**src/rtl/branch_resolver.sv**
```systemverilog
// EX-stage branch resolver: queues fetch-side predictions in order, checks them at EX,
// raises flush/redirect on a mispredict and issues BTB update writes for direct CTIs.
module branch_resolver #(
  parameter int WORD_SIZE      = 16,
  parameter int BTB_INDEX_SIZE = 8,
  parameter int QDEPTH         = 4,
  parameter int CNT_W          = 16
) (
  input  logic                                clk,
  input  logic                                reset,
  input  logic                                stall,
  input  logic                                if_valid,
  input  logic [WORD_SIZE-1:0]                if_pc,
  input  logic [WORD_SIZE-1:0]                if_pred_pc,
  input  logic                                if_pred_hit,
  input  logic                                ex_valid,
  input  logic                                ex_is_branch,
  input  logic                                ex_taken,
  input  logic                                ex_is_jump,
  input  logic                                ex_is_jr,
  input  logic [WORD_SIZE-1:0]                ex_target,
  input  logic [WORD_SIZE-1:0]                ex_rs_value,
  output logic                                flush,
  output logic [WORD_SIZE-1:0]                redirect_pc,
  output logic                                btb_wr_en,
  output logic [BTB_INDEX_SIZE-1:0]           btb_wr_index,
  output logic [WORD_SIZE-BTB_INDEX_SIZE-1:0] btb_wr_tag,
  output logic [WORD_SIZE-1:0]                btb_wr_target,
  output logic                                q_full,
  output logic                                q_empty,
  output logic                                err_overflow,
  output logic                                err_underflow,
  output logic [CNT_W-1:0]                    branch_count,
  output logic [CNT_W-1:0]                    mispredict_count
);

  localparam int PTR_W = $clog2(QDEPTH);
  localparam int TAG_W = WORD_SIZE - BTB_INDEX_SIZE;
  localparam logic [PTR_W:0] FULL_CNT = (PTR_W+1)'(QDEPTH);

  logic [WORD_SIZE-1:0]      pcMem_q   [QDEPTH];
  logic [WORD_SIZE-1:0]      predMem_q [QDEPTH];
  logic [QDEPTH-1:0]         hitMem_q;
  logic [PTR_W-1:0]          head_q, head_d, tail_q, tail_d;
  logic [PTR_W:0]            count_q, count_d;
  logic                      flush_q, btbWr_q, errOvf_q, errUnd_q;
  logic [WORD_SIZE-1:0]      redirect_q, btbTarget_q;
  logic [BTB_INDEX_SIZE-1:0] btbIndex_q;
  logic [TAG_W-1:0]          btbTag_q;
  logic [CNT_W-1:0]          branchCnt_q, misCnt_q;

  logic [WORD_SIZE-1:0] headPc, headPred, actualPc;
  logic                 headHit, qFull, qEmpty;
  logic                 popEn, pushReq, pushEn, mispredict, kill, isCti, btbWr;

  assign qFull  = (count_q == FULL_CNT);
  assign qEmpty = (count_q == '0);

  // A pending flush blocks resolution, so a mispredict can never follow another directly.
  always_comb begin
    headPc   = pcMem_q[head_q];
    headPred = predMem_q[head_q];
    headHit  = hitMem_q[head_q];
    popEn    = ex_valid & ~qEmpty & ~flush_q;
    isCti    = ex_is_branch | ex_is_jump | ex_is_jr;
    if (ex_is_jr)
      actualPc = ex_rs_value;
    else if (ex_is_jump | (ex_is_branch & ex_taken))
      actualPc = ex_target;
    else
      actualPc = headPc + WORD_SIZE'(1);
    mispredict = popEn & (actualPc != headPred);
    kill       = mispredict | flush_q;
    pushReq    = if_valid & ~stall;
    pushEn     = pushReq & ~qFull & ~kill;
    btbWr      = popEn & (ex_is_jump | (ex_is_branch & ex_taken)) & ~ex_is_jr &
                 (~headHit | (headPred != ex_target));
    head_d     = head_q;
    tail_d     = tail_q;
    count_d    = count_q;
    if (kill) begin
      head_d  = '0;
      tail_d  = '0;
      count_d = '0;
    end else begin
      if (popEn)  head_d = head_q + PTR_W'(1);
      if (pushEn) tail_d = tail_q + PTR_W'(1);
      if (pushEn & ~popEn) count_d = count_q + (PTR_W+1)'(1);
      else if (popEn & ~pushEn) count_d = count_q - (PTR_W+1)'(1);
    end
  end

  always_ff @(posedge clk or posedge reset) begin
    if (reset) begin
      for (int i = 0; i < QDEPTH; i++) begin
        pcMem_q[i]   <= '0;
        predMem_q[i] <= '0;
      end
      hitMem_q    <= '0;
      head_q      <= '0;
      tail_q      <= '0;
      count_q     <= '0;
      flush_q     <= 1'b0;
      redirect_q  <= '0;
      btbWr_q     <= 1'b0;
      btbIndex_q  <= '0;
      btbTag_q    <= '0;
      btbTarget_q <= '0;
      errOvf_q    <= 1'b0;
      errUnd_q    <= 1'b0;
      branchCnt_q <= '0;
      misCnt_q    <= '0;
    end else begin
      if (pushEn) begin
        pcMem_q[tail_q]   <= if_pc;
        predMem_q[tail_q] <= if_pred_pc;
        hitMem_q[tail_q]  <= if_pred_hit;
      end
      head_q      <= head_d;
      tail_q      <= tail_d;
      count_q     <= count_d;
      flush_q     <= mispredict;
      redirect_q  <= mispredict ? actualPc : '0;
      btbWr_q     <= btbWr;
      btbIndex_q  <= btbWr ? headPc[BTB_INDEX_SIZE-1:0] : '0;
      btbTag_q    <= btbWr ? headPc[WORD_SIZE-1:BTB_INDEX_SIZE] : '0;
      btbTarget_q <= btbWr ? ex_target : '0;
      if (pushReq & qFull) errOvf_q <= 1'b1;
      if (ex_valid & qEmpty & ~flush_q) errUnd_q <= 1'b1;
      if (popEn & isCti & (branchCnt_q != '1)) branchCnt_q <= branchCnt_q + CNT_W'(1);
      if (mispredict & (misCnt_q != '1)) misCnt_q <= misCnt_q + CNT_W'(1);
    end
  end

  assign flush            = flush_q;
  assign redirect_pc      = redirect_q;
  assign btb_wr_en        = btbWr_q;
  assign btb_wr_index     = btbIndex_q;
  assign btb_wr_tag       = btbTag_q;
  assign btb_wr_target    = btbTarget_q;
  assign q_full           = qFull;
  assign q_empty          = qEmpty;
  assign err_overflow     = errOvf_q;
  assign err_underflow    = errUnd_q;
  assign branch_count     = branchCnt_q;
  assign mispredict_count = misCnt_q;

endmodule

```
**config.mk**
```make
export PLATFORM = ihp-sg13g2
export DESIGN_NAME = branch_resolver
export DESIGN_NICKNAME = d
export VERILOG_FILES = /design/src/rtl/branch_resolver.sv
export SDC_FILE = /design/constraint.sdc
export NUM_CORES = 1
export LEC_CHECK = 0
export ABC_AREA = 1
export BUFFER_PORTS_ARGS = -buffer_cell sg13g2_buf_2
export CORE_MARGIN = 20
export CORE_UTILIZATION = 40
export DETAILED_ROUTE_END_ITERATION = 12
export GPL_TIMING_DRIVEN = 0
export HOLD_SLACK_MARGIN = 0.02
export SLEW_MARGIN = 20
export SYNTH_ARGS = -nofsm -noshare
export SYNTH_HDL_FRONTEND = slang
export SYNTH_SLANG_ARGS = --single-unit
```
**constraint.sdc**
```tcl
create_clock -name clk -period 7.6 [get_ports clk]
set_input_delay 0 -clock clk [delete_from_list [all_inputs] [get_ports clk]]
set_output_delay 0 -clock clk [all_outputs]
set_load 0.01 [all_outputs]
```
### Yosys cells after proc, flatten, opt, wreduce, memory -nomap -nowiden

Index checks and enable logic that the tools add are counted.

* bitwise logic cells: 34
* muxes and demuxes: 28
* add/sub/neg operators: 7
* eq/ne operators: 5
* order comparisons: 6
* reduce and logical (&&, ||, !) cells: 6

Operators by type and width (count)
* two-way mux 16 bit: 9
* bitwise mux 64 bit: 2
* binary-select mux 16 bit (select 2 bit): 2
* adder 16 x 1 -> 16 bit, second input constant: 3
* demux 16 bit (select 2 bit): 1
* inequality test 16 bit: 2
* inequality test 16 bit, second input constant: 2
* AND 1 bit: 18
* two-way mux 8 bit: 2
* two-way mux 3 bit: 3
* inverter 1 bit: 9
* two-way mux 2 bit: 4
* >= comparator 3 bit, second input constant: 2
* < comparator 2 x 3 -> 1 bit, second input constant: 2
* inverter 2 -> 3 bit: 2
* OR 1 bit: 5
* adder 2 x 1 -> 2 bit, second input constant: 2
* bitwise mux 4 bit: 1
* nonzero test 2 bit: 2
* adder 3 x 1 -> 3 bit, second input constant: 1
* == test 3 bit, second input constant: 1
* zero test 3 bit: 1
* < comparator 3 x 1 -> 1 bit, second input constant: 1
* nonzero test 3 bit: 1
* other kinds (6): 8

* input bits: 74
* logic and storage cells: 108
* output and inout bits: 86
* bits in registers: 223

### Logic depth before layout (Yosys ltp)

Gate-level depths: netlist of run 1.

* word-level depth: 17
* mapped depth: 33
* depth with buffers taken out: 29

### Worst setup path before layout of run 1

Ideal clock, no wire load.

* path type: register to register
* start point: reg head_q[0]
* end point: reg predMem_q[25] (netlist name)
* required time: 7480 ps
* path buffers: 11
* library setup time: 120 ps
* period minus slack after synthesis: 2361 ps
* setup slack: 5239 ps
* cell stages (with the launch flop): 25
* data arrival time: 2240 ps
* cells stage by stage: dfrbpq_1 -> buf_16 -> inv_8 -> buf_8 -> buf_2 -> buf_4 -> buf_2 -> buf_2 -> buf_2 -> buf_2 -> o21ai_1 -> a21oi_1 -> xor2_1 -> nand3_1 -> nor2b_1 -> nand3_1 -> nand2_2 -> buf_8 -> nand2_2 -> inv_4 -> nand3_1 -> buf_4 -> buf_8 -> nand2_1 -> nand2_1

* cells in the longest elaborated chain, start to end: 12
* elaborated cells between the ends (all ways): 15
* those cells by class: 1 x add/sub; 1 x eq/ne; 8 x mux; 5 x bitwise

Ends and longest elaborated chain
* start: declaration: RTL line 44 `logic [PTR_W-1:0] head_q, head_d, tail_q, tail_d;`
* start signal: assignment: RTL line 100 `head_q <= '0;`
* start signal: assignment: RTL line 119 `head_q <= head_d;`
* inverter 2 -> 3 bit (implied by the code) (*): RTL line 61, 62
* binary-select mux 16 bit (select 2 bit): RTL line 61 `headPc = pcMem_q[head_q];`
* two-way mux 16 bit (implied by the code) (2 in a row): RTL line 61
* adder 16 x 1 -> 16 bit: RTL line 71 `actualPc = headPc + WORD_SIZE'(1);`
* two-way mux 16 bit: RTL line 68 `else if (ex_is_jump | (ex_is_branch & ex_taken))`
* two-way mux 16 bit: RTL line 66 `if (ex_is_jr)`
* inequality test 16 bit (*): RTL line 72 `mispredict = popEn & (actualPc != headPred);`
* AND 1 bit (*): RTL line 72
* OR 1 bit (*): RTL line 73 `kill = mispredict | flush_q;`
* inverter 1 bit (*): RTL line 75 `pushEn = pushReq & ~qFull & ~kill;`
* AND 1 bit (*): RTL line 75
* end signal: indexed assignment: RTL line 116 `predMem_q[tail_q] <= if_pred_pc;`
* end: declaration: RTL line 42 `logic [WORD_SIZE-1:0] predMem_q [QDEPTH];`

Every way passes the cells marked *; elsewhere a longest branch is shown, timed or not. The select of a mux whose other input is x is not followed.
A chain may end at the register's enable or synchronous reset.

### Worst setup path after layout of run 1

* start point: reg head_q[0]
* end point: reg predMem_q[36] (netlist name)

The elaborated chain is that of the path after synthesis.

==> summary.md, run 1 <==
| Metric | Value |
|---|---|
| Warnings, synthesis | `1` |
| Post-route setup TNS | `0 ps` |
| Detailed placement HPWL | `39800 µm` |
| Setup repair bufs after CTS | `0` |
| Clock Sinks | `223` |
| Number of DRC violations after detailed-routing iteration 0 | `607` |
| Max Transition Viols Final | `0` |
| Critical path class | `flop to flop` |
| First-pass detailed-route iteration total | `5` |
| TritonCTS Buffers | `33` |
| FMAX | `198 MHz` |
| Average routed wire per standard cell | `30.5 µm` |
| Top Ports | `160` |
| Starting utilization of the core area | `41.2%` |
| Required time reported for the critical path endpoint | `7780 ps` |
| CTS tree | `built` |
| Critical path's slowest cell | `sg13g2_buf_1` |
| Overall power consumption | `4390 µW` |
| Sum of Metal3 wire segment lengths after detailed routing | `23300 µm` |
| Crit end category | `flop` |
| Post-synth top flop | `sg13g2_dfrbpq_1` |
| Root Buffer Master | `sg13g2_buf_8` |
| Antenna violations before repair | `0` |
| Max Cap Violations | `0` |
| Fin Hold WS | `43.4 ps` |
| Clock-pin slew reported for the worst setup and hold paths after clock tree synthesis | `30 ps` |
| Final clock skew | `10.0 ps` |
| Post-route fraction of the period consumed by the critical path | `66.5%` |
| Static power due to leakage | `1.69 µW` |
| Remaining DRCs | `0` |
| Final setup vio count | `0` |
| Total routing usage reported by global routing | `9.21%` |
| Fillers | `2840` |
| Count of nets left with antenna violations after detail routing | `0` |
| Resize count post-CTS | `0` |
| Worst reg2reg path depth | `32` |
| Final antenna diode count | `0` |
| Vias | `9772` |
| Worst reg2reg setup slack | `2550 ps` |
| Crit-path most repeated cell | `sg13g2_buf_1` |
| Detailed-route wire length | `50200 µm` |
| Unique cell type count in the Yosys netlist | `32` |
| Deepest clock path buffer count | `3` |
| Number of max-fanout violations in the final report | `0` |
| Post-detailed-route via-to-cell ratio | `5.94` |
| Post-route Metal2 wirelength | `25200 µm` |
| CP peak stage delay | `270 ps` |
| Share of cells above drive strength 1 | `16.6%` |
| Unrepaired setup endpoints after global routing | `no` |
| DIE WIDTH | `265 µm` |
| First-pass GRT wire length | `74100 µm` |
| Pin slew with the least headroom to its limit | `394 ps` |
| Number of failing hold endpoints at the final stage | `0` |
| Hold path cells | `4` |
| Global-route congestion overflow total | `0` |
| Result of the run | `complete, no violations` |
| Synthesized netlist net count | `1367` |
| Row Count | `58` |
| Power Dens Cells | `177 mW/mm²` |
| Commonest cells after routing, fill and taps aside | `336 x sg13g2_nand2_1, 223 x sg13g2_dfrbpq_1, 173 x sg13g2_buf_2, 133 x sg13g2_inv_1, 130 x sg13g2_buf_1` |
| Worst-skew pair later-pin latency | `310 ps` |
| Core area | `0.0493 mm²` |
| Flop and latch count out of synthesis | `223` |
| RR Startpoint | `head_q[0]$_DFFE_PP0P_` |
| Critical Path Start Type | `flop` |
| Min cycle time layout | `5050 ps` |
| Die Area | `0.0703 mm²` |
| Synthesized netlist cell count | `1293` |
| Maximum number of pins on one net before global-route repair | `9` |
| Critical path data arrival time | `5230 ps` |
| Reg-to-reg critical path endpoint | `predMem_q[36]$_DFFE_PP0P_` |
| Global placer's final weighted congestion | `0.478` |
| Remaining max-slew budget at the tightest pin | `84.3%` |
| Post-synthesis instance area | `0.0203 mm²` |
| Most common cell after layout, fill and taps aside | `sg13g2_nand2_1` |
| Destination of the worst hold path | `redirect_pc[2]$_DFF_PP0_` |
| Path category of the worst min-delay check | `primary input to flop` |
| Critical path buffers and inverters | `22` |
| Share of the yosys chip area belonging to registers | `53.9%` |
| Num tapcells | `0` |
| Largest delay share family, worst path | `buffers and inverters` |
| Number of global-route vias before repair | `10172` |
| Avg Inst Size Synth | `15.7 µm²` |
| Amount of wire on Metal4 after detailed routing | `1650 µm` |
| Net count reported at finish | `1720` |
| Number of port buffers | `158` |
| Worst-case vdd ir drop | `0.00740 V` |
| CTS HTree Levels | `2` |
| Start point of the worst min-delay path | `ex_rs_value[2]` |
| Chip height | `265 µm` |
| Layout overhead on the synthesized area | `22.2%` |
| Crit path max fanout | `8` |
==> stage by stage <==
stage | area, µm² | setup WS [ps] | instances | utilization, %
2_1_floorplan | 20300 | 3620 | 1293 | -
3_3_place_gp | 21700 | 1920 | 1451 | 44.1
3_5_place_dp | 22500 | 2600 | 1555 | 45.6
4_1_cts | 24800 | 2590 | 1645 | 50.3
5_1_grt | 24800 | 2180 | 1645 | 50.3
6_report | 24800 | 2550 | 1645 | 50.3
==> where the power goes <==
group	switching [µW]	internal, µW
sequential	113	2090
clock	334	581
combinational	773	496
total	1220	3170
==> worst max-delay path by stage <==
stage,startpoint,slack (ps),to,cells after the start
detailed placement,head_q[0]$_DFFE_PP0P_,2600,predMem_q[36]$_DFFE_PP0P_,32
CTS,head_q[0]$_DFFE_PP0P_,2590,predMem_q[36]$_DFFE_PP0P_,32
global route,head_q[0]$_DFFE_PP0P_,2180,pcMem_q[43]$_DFFE_PP0P_,32
floorplan,reset,3620,branch_count[0]$_DFFE_PP0P_,1
global placement,reset,1920,btb_wr_tag[0]$_DFF_PP0_,2
finish,head_q[0]$_DFFE_PP0P_,2550,predMem_q[36]$_DFFE_PP0P_,32
==> routing by layer <==
layer | track usage, % | part of all wire [%]
Metal2 | 22.2 | 50
Metal3 | 15.1 | 46
Metal4 | 0.247 | 3.3
Metal5 | 0 | 0.012
==> worst register-to-register path: cells and delay by family (launching register included) <==
kind | cells | stage delay [ps]
buffers and inverters | 22 | 3650
AND/OR/NAND/NOR | 6 | 510
AO/OA/AOI/OAI | 3 | 410
flip-flops | 1 | 200
XOR/XNOR | 1 | 160
==> kinds of logic after synthesis <==
kind of cell,share of synthesized area [%]
compound gates,9.23
simple gates,24.6
flops,53.9
xor+xnor,3.65
buf+inv,8.63
==> area by class of cell <==
| class | count | area, µm² | share of cell area (%) |
|---|---|---|---|
| repair buffers | 318 | 3100 | 12.5 |
| clock inverters | 1 | 5.44 | 0.0220 |
| clock buffers | 33 | 1390 | 5.60 |
| plain buffers | 70 | 976 | 3.94 |
| flip-flops and latches | 223 | 10900 | 44.1 |
| multi-input cells | 863 | 7600 | 30.7 |
| inverters | 137 | 773 | 3.12 |
==> sequential cells by signal, indices dropped and copies added (netlist names), 2 cells and up <==
register and count:
branch_count 16, btb_wr_index 8, btb_wr_tag 8, btb_wr_target 16, count_q 3, head_q 2, hitMem_q 4, mispredict_count 16
pcMem_q 64, predMem_q 64, redirect_pc 16, tail_q 2
==> repair_timing <==
| action | 4_1_cts | 5_1_grt |
|---|---|---|
| setup endpoints to repair | 0 | 0 |
| hold buffers | 56 | 0 |
| hold endpoints to repair | 155 | 0 |
==> synthesized netlist by cell type, types with 2 or more instances <==
| master | instances | area, µm² |
|---|---|---|
| sg13g2_nand2_1 | 336 | 2440 |
| sg13g2_dfrbpq_1 | 223 | 10900 |
| sg13g2_inv_1 | 132 | 719 |
| sg13g2_nand3_1 | 121 | 1100 |
| sg13g2_o21ai_1 | 111 | 1010 |
| sg13g2_nor2_1 | 81 | 588 |
| sg13g2_xnor2_1 | 44 | 639 |
| sg13g2_a21o_1 | 29 | 368 |
| sg13g2_a21oi_1 | 28 | 254 |
| sg13g2_buf_1 | 26 | 189 |
| sg13g2_nand2_2 | 24 | 261 |
| sg13g2_nor2b_1 | 24 | 218 |
| sg13g2_buf_8 | 22 | 519 |
| sg13g2_a22oi_1 | 21 | 228 |
| sg13g2_buf_2 | 15 | 136 |
| sg13g2_nand2b_1 | 7 | 63.5 |
| sg13g2_xor2_1 | 7 | 102 |
| sg13g2_and2_1 | 6 | 54.4 |
| sg13g2_buf_4 | 6 | 87.1 |
| sg13g2_nor2_2 | 5 | 54.4 |
| sg13g2_nor3_1 | 5 | 45.4 |
| sg13g2_nand4_1 | 4 | 43.5 |
| sg13g2_nor3_2 | 4 | 65.3 |
| sg13g2_inv_2 | 2 | 14.5 |
| sg13g2_inv_4 | 2 | 21.8 |
| sg13g2_nor4_1 | 2 | 21.8 |
Note: power is estimated with default switching activity, not from simulation.
==> inputs of run 2 (changes only) <==
- clock period: 7.6 -> 4.79 ns (I/O delays scaled with it)
==> run 2 against run 1 <==
Effect of this change: clock power rose by 58%; critical endpoint is now predMem_q[5]$_DFFE_PP0P_; flip-flop and latch count did not move; first-iteration DRC count is 1.6% lower; total power increased by 59%.
==> summary.md, run 2 (synthesized netlist as in run 1, its figures left out) <==
| Metric | Value |
|---|---|
| Result of the run | `complete, no violations` |
| Final clock skew | `10.8 ps` |
| Start point of the worst min-delay path | `ex_rs_value[2]` |
| Worst slack, placed | `-208 ps` |
| Crit-path most repeated cell | `sg13g2_buf_2` |
| Power Dens Cells | `281 mW/mm²` |
| Crit end category | `flop` |
| Destination of the worst hold path | `redirect_pc[2]$_DFF_PP0_` |
| Fin util | `50.3%` |
| Critical path class | `flop to flop` |
| Max Transition Viols Final | `0` |
| Worst reg2reg path depth | `32` |
| Die Area | `0.0703 mm²` |
| Path category of the worst min-delay check | `primary input to flop` |
| Clock Sinks | `223` |
| Pin slew with the least headroom to its limit | `335 ps` |
| Hold path cells | `4` |
| Remaining max-slew budget at the tightest pin | `86.6%` |
| Detailed placement HPWL | `39800 µm` |
| Num tapcells | `0` |
| First-pass GRT wire length | `74000 µm` |
| Critical path data arrival time | `4670 ps` |
| Post-detailed-route via-to-cell ratio | `5.93` |
| Global-route congestion overflow total | `0` |
| Core area | `0.0493 mm²` |
| Starting utilization of the core area | `41.2%` |
| Critical Path Start Type | `flop` |
| Final setup vio count | `0` |
| Number of failing hold endpoints at the final stage | `0` |
| Clock-pin slew reported for the worst setup and hold paths after clock tree synthesis | `30 ps` |
| Post-route setup TNS | `0 ps` |
| Chip height | `265 µm` |
| Required time reported for the critical path endpoint | `4970 ps` |
| Number of max-fanout violations in the final report | `0` |
| Largest registers ranked by flip-flop count | `pcMem_q (64), predMem_q (64)` |
| Reg-to-reg critical path endpoint | `predMem_q[5]$_DFFE_PP0P_` |
| Overall power consumption | `6980 µW` |
| RR Startpoint | `head_q[0]$_DFFE_PP0P_` |
| Final antenna diode count | `0` |
| TritonCTS Buffers | `33` |
| Vias | `9761` |
| Worst setup margin | `296 ps` |
| Number of DRC violations after detailed-routing iteration 0 | `597` |
| Top Ports | `160` |
| Worst-case vdd ir drop | `0.0117 V` |
| Crit path max fanout | `8` |
| Critical path's slowest cell | `sg13g2_buf_1` |
| Row Count | `58` |
| Count of nets left with antenna violations after detail routing | `0` |
| DIE WIDTH | `265 µm` |
| Static power due to leakage | `1.69 µW` |
| Setup repair bufs after CTS | `0` |
| Max Cap Violations | `0` |
| Fin Hold WS | `44.7 ps` |
| Net count reported at finish | `1720` |
| Share of cells above drive strength 1 | `17.4%` |
| Global placer's final weighted congestion | `0.478` |
| Average routed wire per standard cell | `30.5 µm` |
| Root Buffer Master | `sg13g2_buf_8` |
| Min cycle time layout | `4490 ps` |
| Number of global-route vias before repair | `10170` |
| Worst-skew pair later-pin latency | `310 ps` |
| Number of port buffers | `158` |
| Commonest cells after routing, fill and taps aside | `336 x sg13g2_nand2_1, 223 x sg13g2_dfrbpq_1, 186 x sg13g2_buf_2, 133 x sg13g2_inv_1, 121 x sg13g2_nand3_1` |
| FMAX | `223 MHz` |
| Maximum number of pins on one net before global-route repair | `9` |
| Post-route fraction of the period consumed by the critical path | `93.8%` |
| CTS HTree Levels | `2` |
| First-pass detailed-route iteration total | `5` |
| Most common cell after layout, fill and taps aside | `sg13g2_nand2_1` |
| CTS tree | `built` |
| Deepest clock path buffer count | `3` |
| Antenna violations before repair | `0` |
| Detailed-route wire length | `50200 µm` |
| Unrepaired setup endpoints after global routing | `no` |
| CP peak stage delay | `210 ps` |
| Worst reg2reg setup slack | `300 ps` |
| Total routing usage reported by global routing | `9.21%` |
| Remaining DRCs | `0` |
| Layout overhead on the synthesized area | `22.3%` |
## run 2: cell type report
type | count | area (µm²)
buffer | 70 | 976
timing repair buffer | 318 | 3130
multi-input combinational | 863 | 7600
clock inverter | 1 | 5.44
sequential | 223 | 10900
clock buffer | 33 | 1390
inverter | 137 | 773
fill | 2841 | 24500
## run 2: how the worst max path moves through the flow
stage	startpoint	to	slack (ps)	depth (start not counted)
floorplan	reset	branch_count[0]$_DFFE_PP0P_	810	1
global placement	reset	btb_wr_tag[0]$_DFF_PP0_	-890	2
detailed placement	head_q[0]$_DFFE_PP0P_	predMem_q[36]$_DFFE_PP0P_	-210	32
CTS	head_q[0]$_DFFE_PP0P_	predMem_q[6]$_DFFE_PP0P_	50	32
global route	head_q[0]$_DFFE_PP0P_	predMem_q[10]$_DFFE_PP0P_	30	33
finish	head_q[0]$_DFFE_PP0P_	predMem_q[5]$_DFFE_PP0P_	300	32
## run 2: what timing repair did
action	in CTS	in global routing
endpoints found under the hold margin	155	0
resized for setup	5	9
setup endpoints to repair	63	105
hold buffers	56	0
## run 2: through the flow
step / cells / instance area (µm²)
after CTS: 1645 / 24800
after global placement: 1451 / 21700
final: 1645 / 24800
after detailed placement: 1555 / 22500
after floorplan: 1293 / 20300
after global routing: 1645 / 24800
## run 2: report_power, final
part	total [µW]	internal, µW	switching, µW
Clock	1450	921	529
Combinational	2020	792	1230
Sequential	3500	3320	180
Total	6980	5040	1940
## run 2: routing by layer
layer | wire (µm) | vias up | share of wire, % | global-route usage (%)
Metal3 | 23200 | 218 | 46 | 15.1
Metal5 | 29 | - | 0.058 | 0
Metal2 | 25500 | 4533 | 51 | 22.2
Metal1 | - | 5008 | - | -
Metal4 | 1450 | 2 | 2.9 | 0.247
## run 2: worst max-delay path, delay by kind of cell (launching register included)
family | cells | cell delay, ps
XOR/XNOR | 1 | 140
flip-flops | 1 | 200
AND/OR/NAND/NOR | 6 | 500
buffers and inverters | 22 | 3150
AO/OA/AOI/OAI | 3 | 350
==> inputs of run 3 (changes only) <==
--- a/config.mk
+++ b/config.mk
@@ -10,4 +10,5 @@
 export CORE_MARGIN = 20
 export CORE_UTILIZATION = 40
+export CTS_CLUSTER_DIAMETER = 30
 export DETAILED_ROUTE_END_ITERATION = 12
 export GPL_TIMING_DRIVEN = 0
==> constraint.sdc (replaced) <==
create_clock -name clk -period 4.79 [get_ports clk]
set_input_delay 0.479 -clock clk [delete_from_list [all_inputs] [get_ports clk]]
set_output_delay 0.479 -clock clk [all_outputs]
set_load 0.01 [all_outputs]
==> run 3 against run 2 <==
Effect of this change: the run now ends with max-fanout violations unresolved; critical endpoint is now predMem_q[41]$_DFFE_PP0P_; maximum frequency is 1.8% higher; largest cell class unchanged; total power grew 37%; flip-flop and latch count did not move; highest routed layer unchanged; hold slack gained 210 ps.
==> summary.md, run 3 (synthesized netlist as in run 1, its figures left out) <==
| Metric | Value |
|---|---|
| Critical path data arrival time | `4680 ps` |
| Row Count | `58` |
| Number of failing hold endpoints at the final stage | `0` |
| Root Buffer Master | `sg13g2_buf_8` |
| Critical path class | `flop to flop` |
| Deepest clock path buffer count | `3` |
| Instance area at placement | `0.0225 mm²` |
| Amount of wire on Metal4 after detailed routing | `2060 µm` |
| Critical path buffers and inverters | `23` |
| Number of global-route vias before repair | `10286` |
| Largest delay share family, worst path | `buffers and inverters` |
| Violations in the final reports | `max-fanout violations` |
| Post-route Metal2 wirelength | `26100 µm` |
| Net count reported at finish | `1713` |
| CTS tree | `built` |
| Required time reported for the critical path endpoint | `5050 ps` |
| Result of the run | `complete, but fails checks` |
| Share of cells above drive strength 1 | `22.6%` |
| Origin of the worst setup path | `head_q[0]$_DFFE_PP0P_` |
| First-pass detailed-route iteration total | `5` |
| CTS HTree Levels | `4` |
| Final antenna diode count | `0` |
| Power dissipated by switching net loads | `2400 µW` |
| Unrepaired setup endpoints after global routing | `no` |
| Final instance count without filler cells | `1694` |
| CP peak stage delay | `200 ps` |
| Global-route congestion overflow total | `0` |
| Setup repair bufs after CTS | `0` |
| Post-route setup TNS | `0 ps` |
| Post-route fraction of the period consumed by the critical path | `92.2%` |
| Combinational cell fraction of total power | `20.8%` |
| Remaining DRCs | `0` |
| Total area of multi-input combinational cells | `0.00760 mm²` |
| Number of max-fanout violations in the final report | `1` |
| DIE WIDTH | `265 µm` |
| Worst reg2reg path depth | `32` |
| Power Dens Cells | `351 mW/mm²` |
| Core area | `0.0493 mm²` |
| Pin slew with the least headroom to its limit | `335 ps` |
| Die Area | `0.0703 mm²` |
| Critical path's slowest cell | `sg13g2_dfrbpq_1` |
| Top Ports | `160` |
| Worst reg2reg setup slack | `370 ps` |
| Reg-to-reg critical path endpoint | `predMem_q[41]$_DFFE_PP0P_` |
| Cell Count Post-Placement | `1555` |
| Total routing usage reported by global routing | `9.63%` |
| Switching power as a share of total power | `25.0%` |
| Maximum number of pins on one net before global-route repair | `17` |
| RR Startpoint | `head_q[0]$_DFFE_PP0P_` |
| Vias | `10009` |
| Clock Sinks | `223` |
| Critical Path Start Type | `flop` |
| Average routed wire per standard cell | `30.5 µm` |
| Commonest cells after routing, fill and taps aside | `336 x sg13g2_nand2_1, 223 x sg13g2_dfrbpq_1, 188 x sg13g2_buf_2, 145 x sg13g2_inv_1, 121 x sg13g2_nand3_1` |
| Share of total power in the clock network | `42.6%` |
| Layout overhead on the synthesized area | `34.8%` |
| First-pass GRT wire length | `76400 µm` |
| Start point of the worst min-delay path | `ex_target[3]` |
| Detailed placement HPWL | `39800 µm` |
| Final setup vio count | `0` |
| Num tapcells | `0` |
| Crit end category | `flop` |
| Clock-pin slew reported for the worst setup and hold paths after clock tree synthesis | `20 ps` |
| Area used by sequential logic in the layout | `0.0109 mm²` |
| Destination of the critical timing path | `predMem_q[41]$_DFFE_PP0P_` |
| Worst-case vdd ir drop | `0.0105 V` |
| Post-detailed-route via-to-cell ratio | `5.91` |
| Antenna violations before repair | `0` |
| TritonCTS Buffers | `82` |
| WP depth | `32` |
| Most common cell after layout, fill and taps aside | `sg13g2_nand2_1` |
| Largest registers ranked by flip-flop count | `pcMem_q (64), predMem_q (64)` |
| Sum of Metal3 wire segment lengths after detailed routing | `23600 µm` |
| Crit-path most repeated cell | `sg13g2_buf_2` |
| Crit path max fanout | `8` |
| Chip height | `265 µm` |
| Remaining max-slew budget at the tightest pin | `86.6%` |
| Min cycle time layout | `4420 ps` |
| Max Transition Viols Final | `0` |
| Max Cap Violations | `0` |
| Path category of the worst min-delay check | `primary input to flop` |
| Final clock skew | `30.5 ps` |
| Fillers | `2655` |
| Fin Hold WS | `252 ps` |
| Internal portion of total power | `7190 µW` |
| Number of port buffers | `158` |
| Number of DRC violations after detailed-routing iteration 0 | `588` |
| Post-route cell area | `0.0273 mm²` |
| Starting utilization of the core area | `41.2%` |
| Sequential share of power | `36.6%` |
| FMAX | `226 MHz` |
| Static power due to leakage | `1.61 µW` |
| Global placer's final weighted congestion | `0.478` |
| Count of nets left with antenna violations after detail routing | `0` |
| Detailed-route wire length | `51700 µm` |
| Worst-skew pair later-pin latency | `410 ps` |
[run 3: cell types whose count changed in the layout (fill, tap and decap cells not counted), moves of 6 or more]
cell	delta
sg13g2_dlygate4sd3_1	-56
sg13g2_inv_2	+17
sg13g2_buf_8	+6
sg13g2_buf_16	+68
sg13g2_inv_1	+12
[run 3: area by class of cell]
cell class / instances / share of cell area, %
clock buffers: 107 / 16.9
repair buffers: 262 / 8.11
flip-flops and latches: 223 / 40.0
inverters: 137 / 2.83
multi-input cells: 863 / 27.8
clock inverters: 32 / 0.790
plain buffers: 70 / 3.57
[run 3: metrics by stage]
| stage | setup WS [ps] | power (µW) | utilization [%] |
|---|---|---|---|
| finish | 374 | 9590 | 55.5 |
| global route | 2.14 | 9960 | 55.5 |
| detailed placement | -208 | 5480 | 45.6 |
| floorplan | 329 | 4790 | - |
| CTS | 17.0 | 9590 | 55.4 |
| global placement | -1360 | 5410 | 44.1 |
[run 3: what timing repair did]
item | CTS | global route
setup endpoints to repair | 63 | 122
resized for setup | 5 | 11
hold buffers | 0 | 0
[run 3: routing by layer]
layer / share of wire, % / GRT usage, % / up-vias
Metal1: - / - / 5060
Metal2: 50 / 23.6 / 4657
Metal5: 0.0058 / 0 / -
Metal3: 46 / 15.6 / 290
Metal4: 4.0 / 0.148 / 2
[run 3: worst min-delay path by stage]
stage,endpoint,slack (ps),cells after the start
finish,btb_wr_target[3]$_DFF_PP0_,250,2
detailed placement,err_overflow$_DFFE_PP0P_,270,1
global route,btb_wr_target[3]$_DFF_PP0_,190,2
floorplan,pcMem_q[58]$_DFFE_PP0P_,270,2
CTS,btb_wr_target[3]$_DFF_PP0_,240,2
global placement,err_overflow$_DFFE_PP0P_,270,1
[run 3: power by group through the flow]
stage	combinational (µW)	clock [µW]	sequential, µW
2_1_floorplan	1250	0	3540
3_3_place_gp	1850	0	3560
3_5_place_dp	1960	0	3520
4_1_cts	1990	4090	3510
5_1_grt	2220	4200	3550
6_report	1990	4080	3510
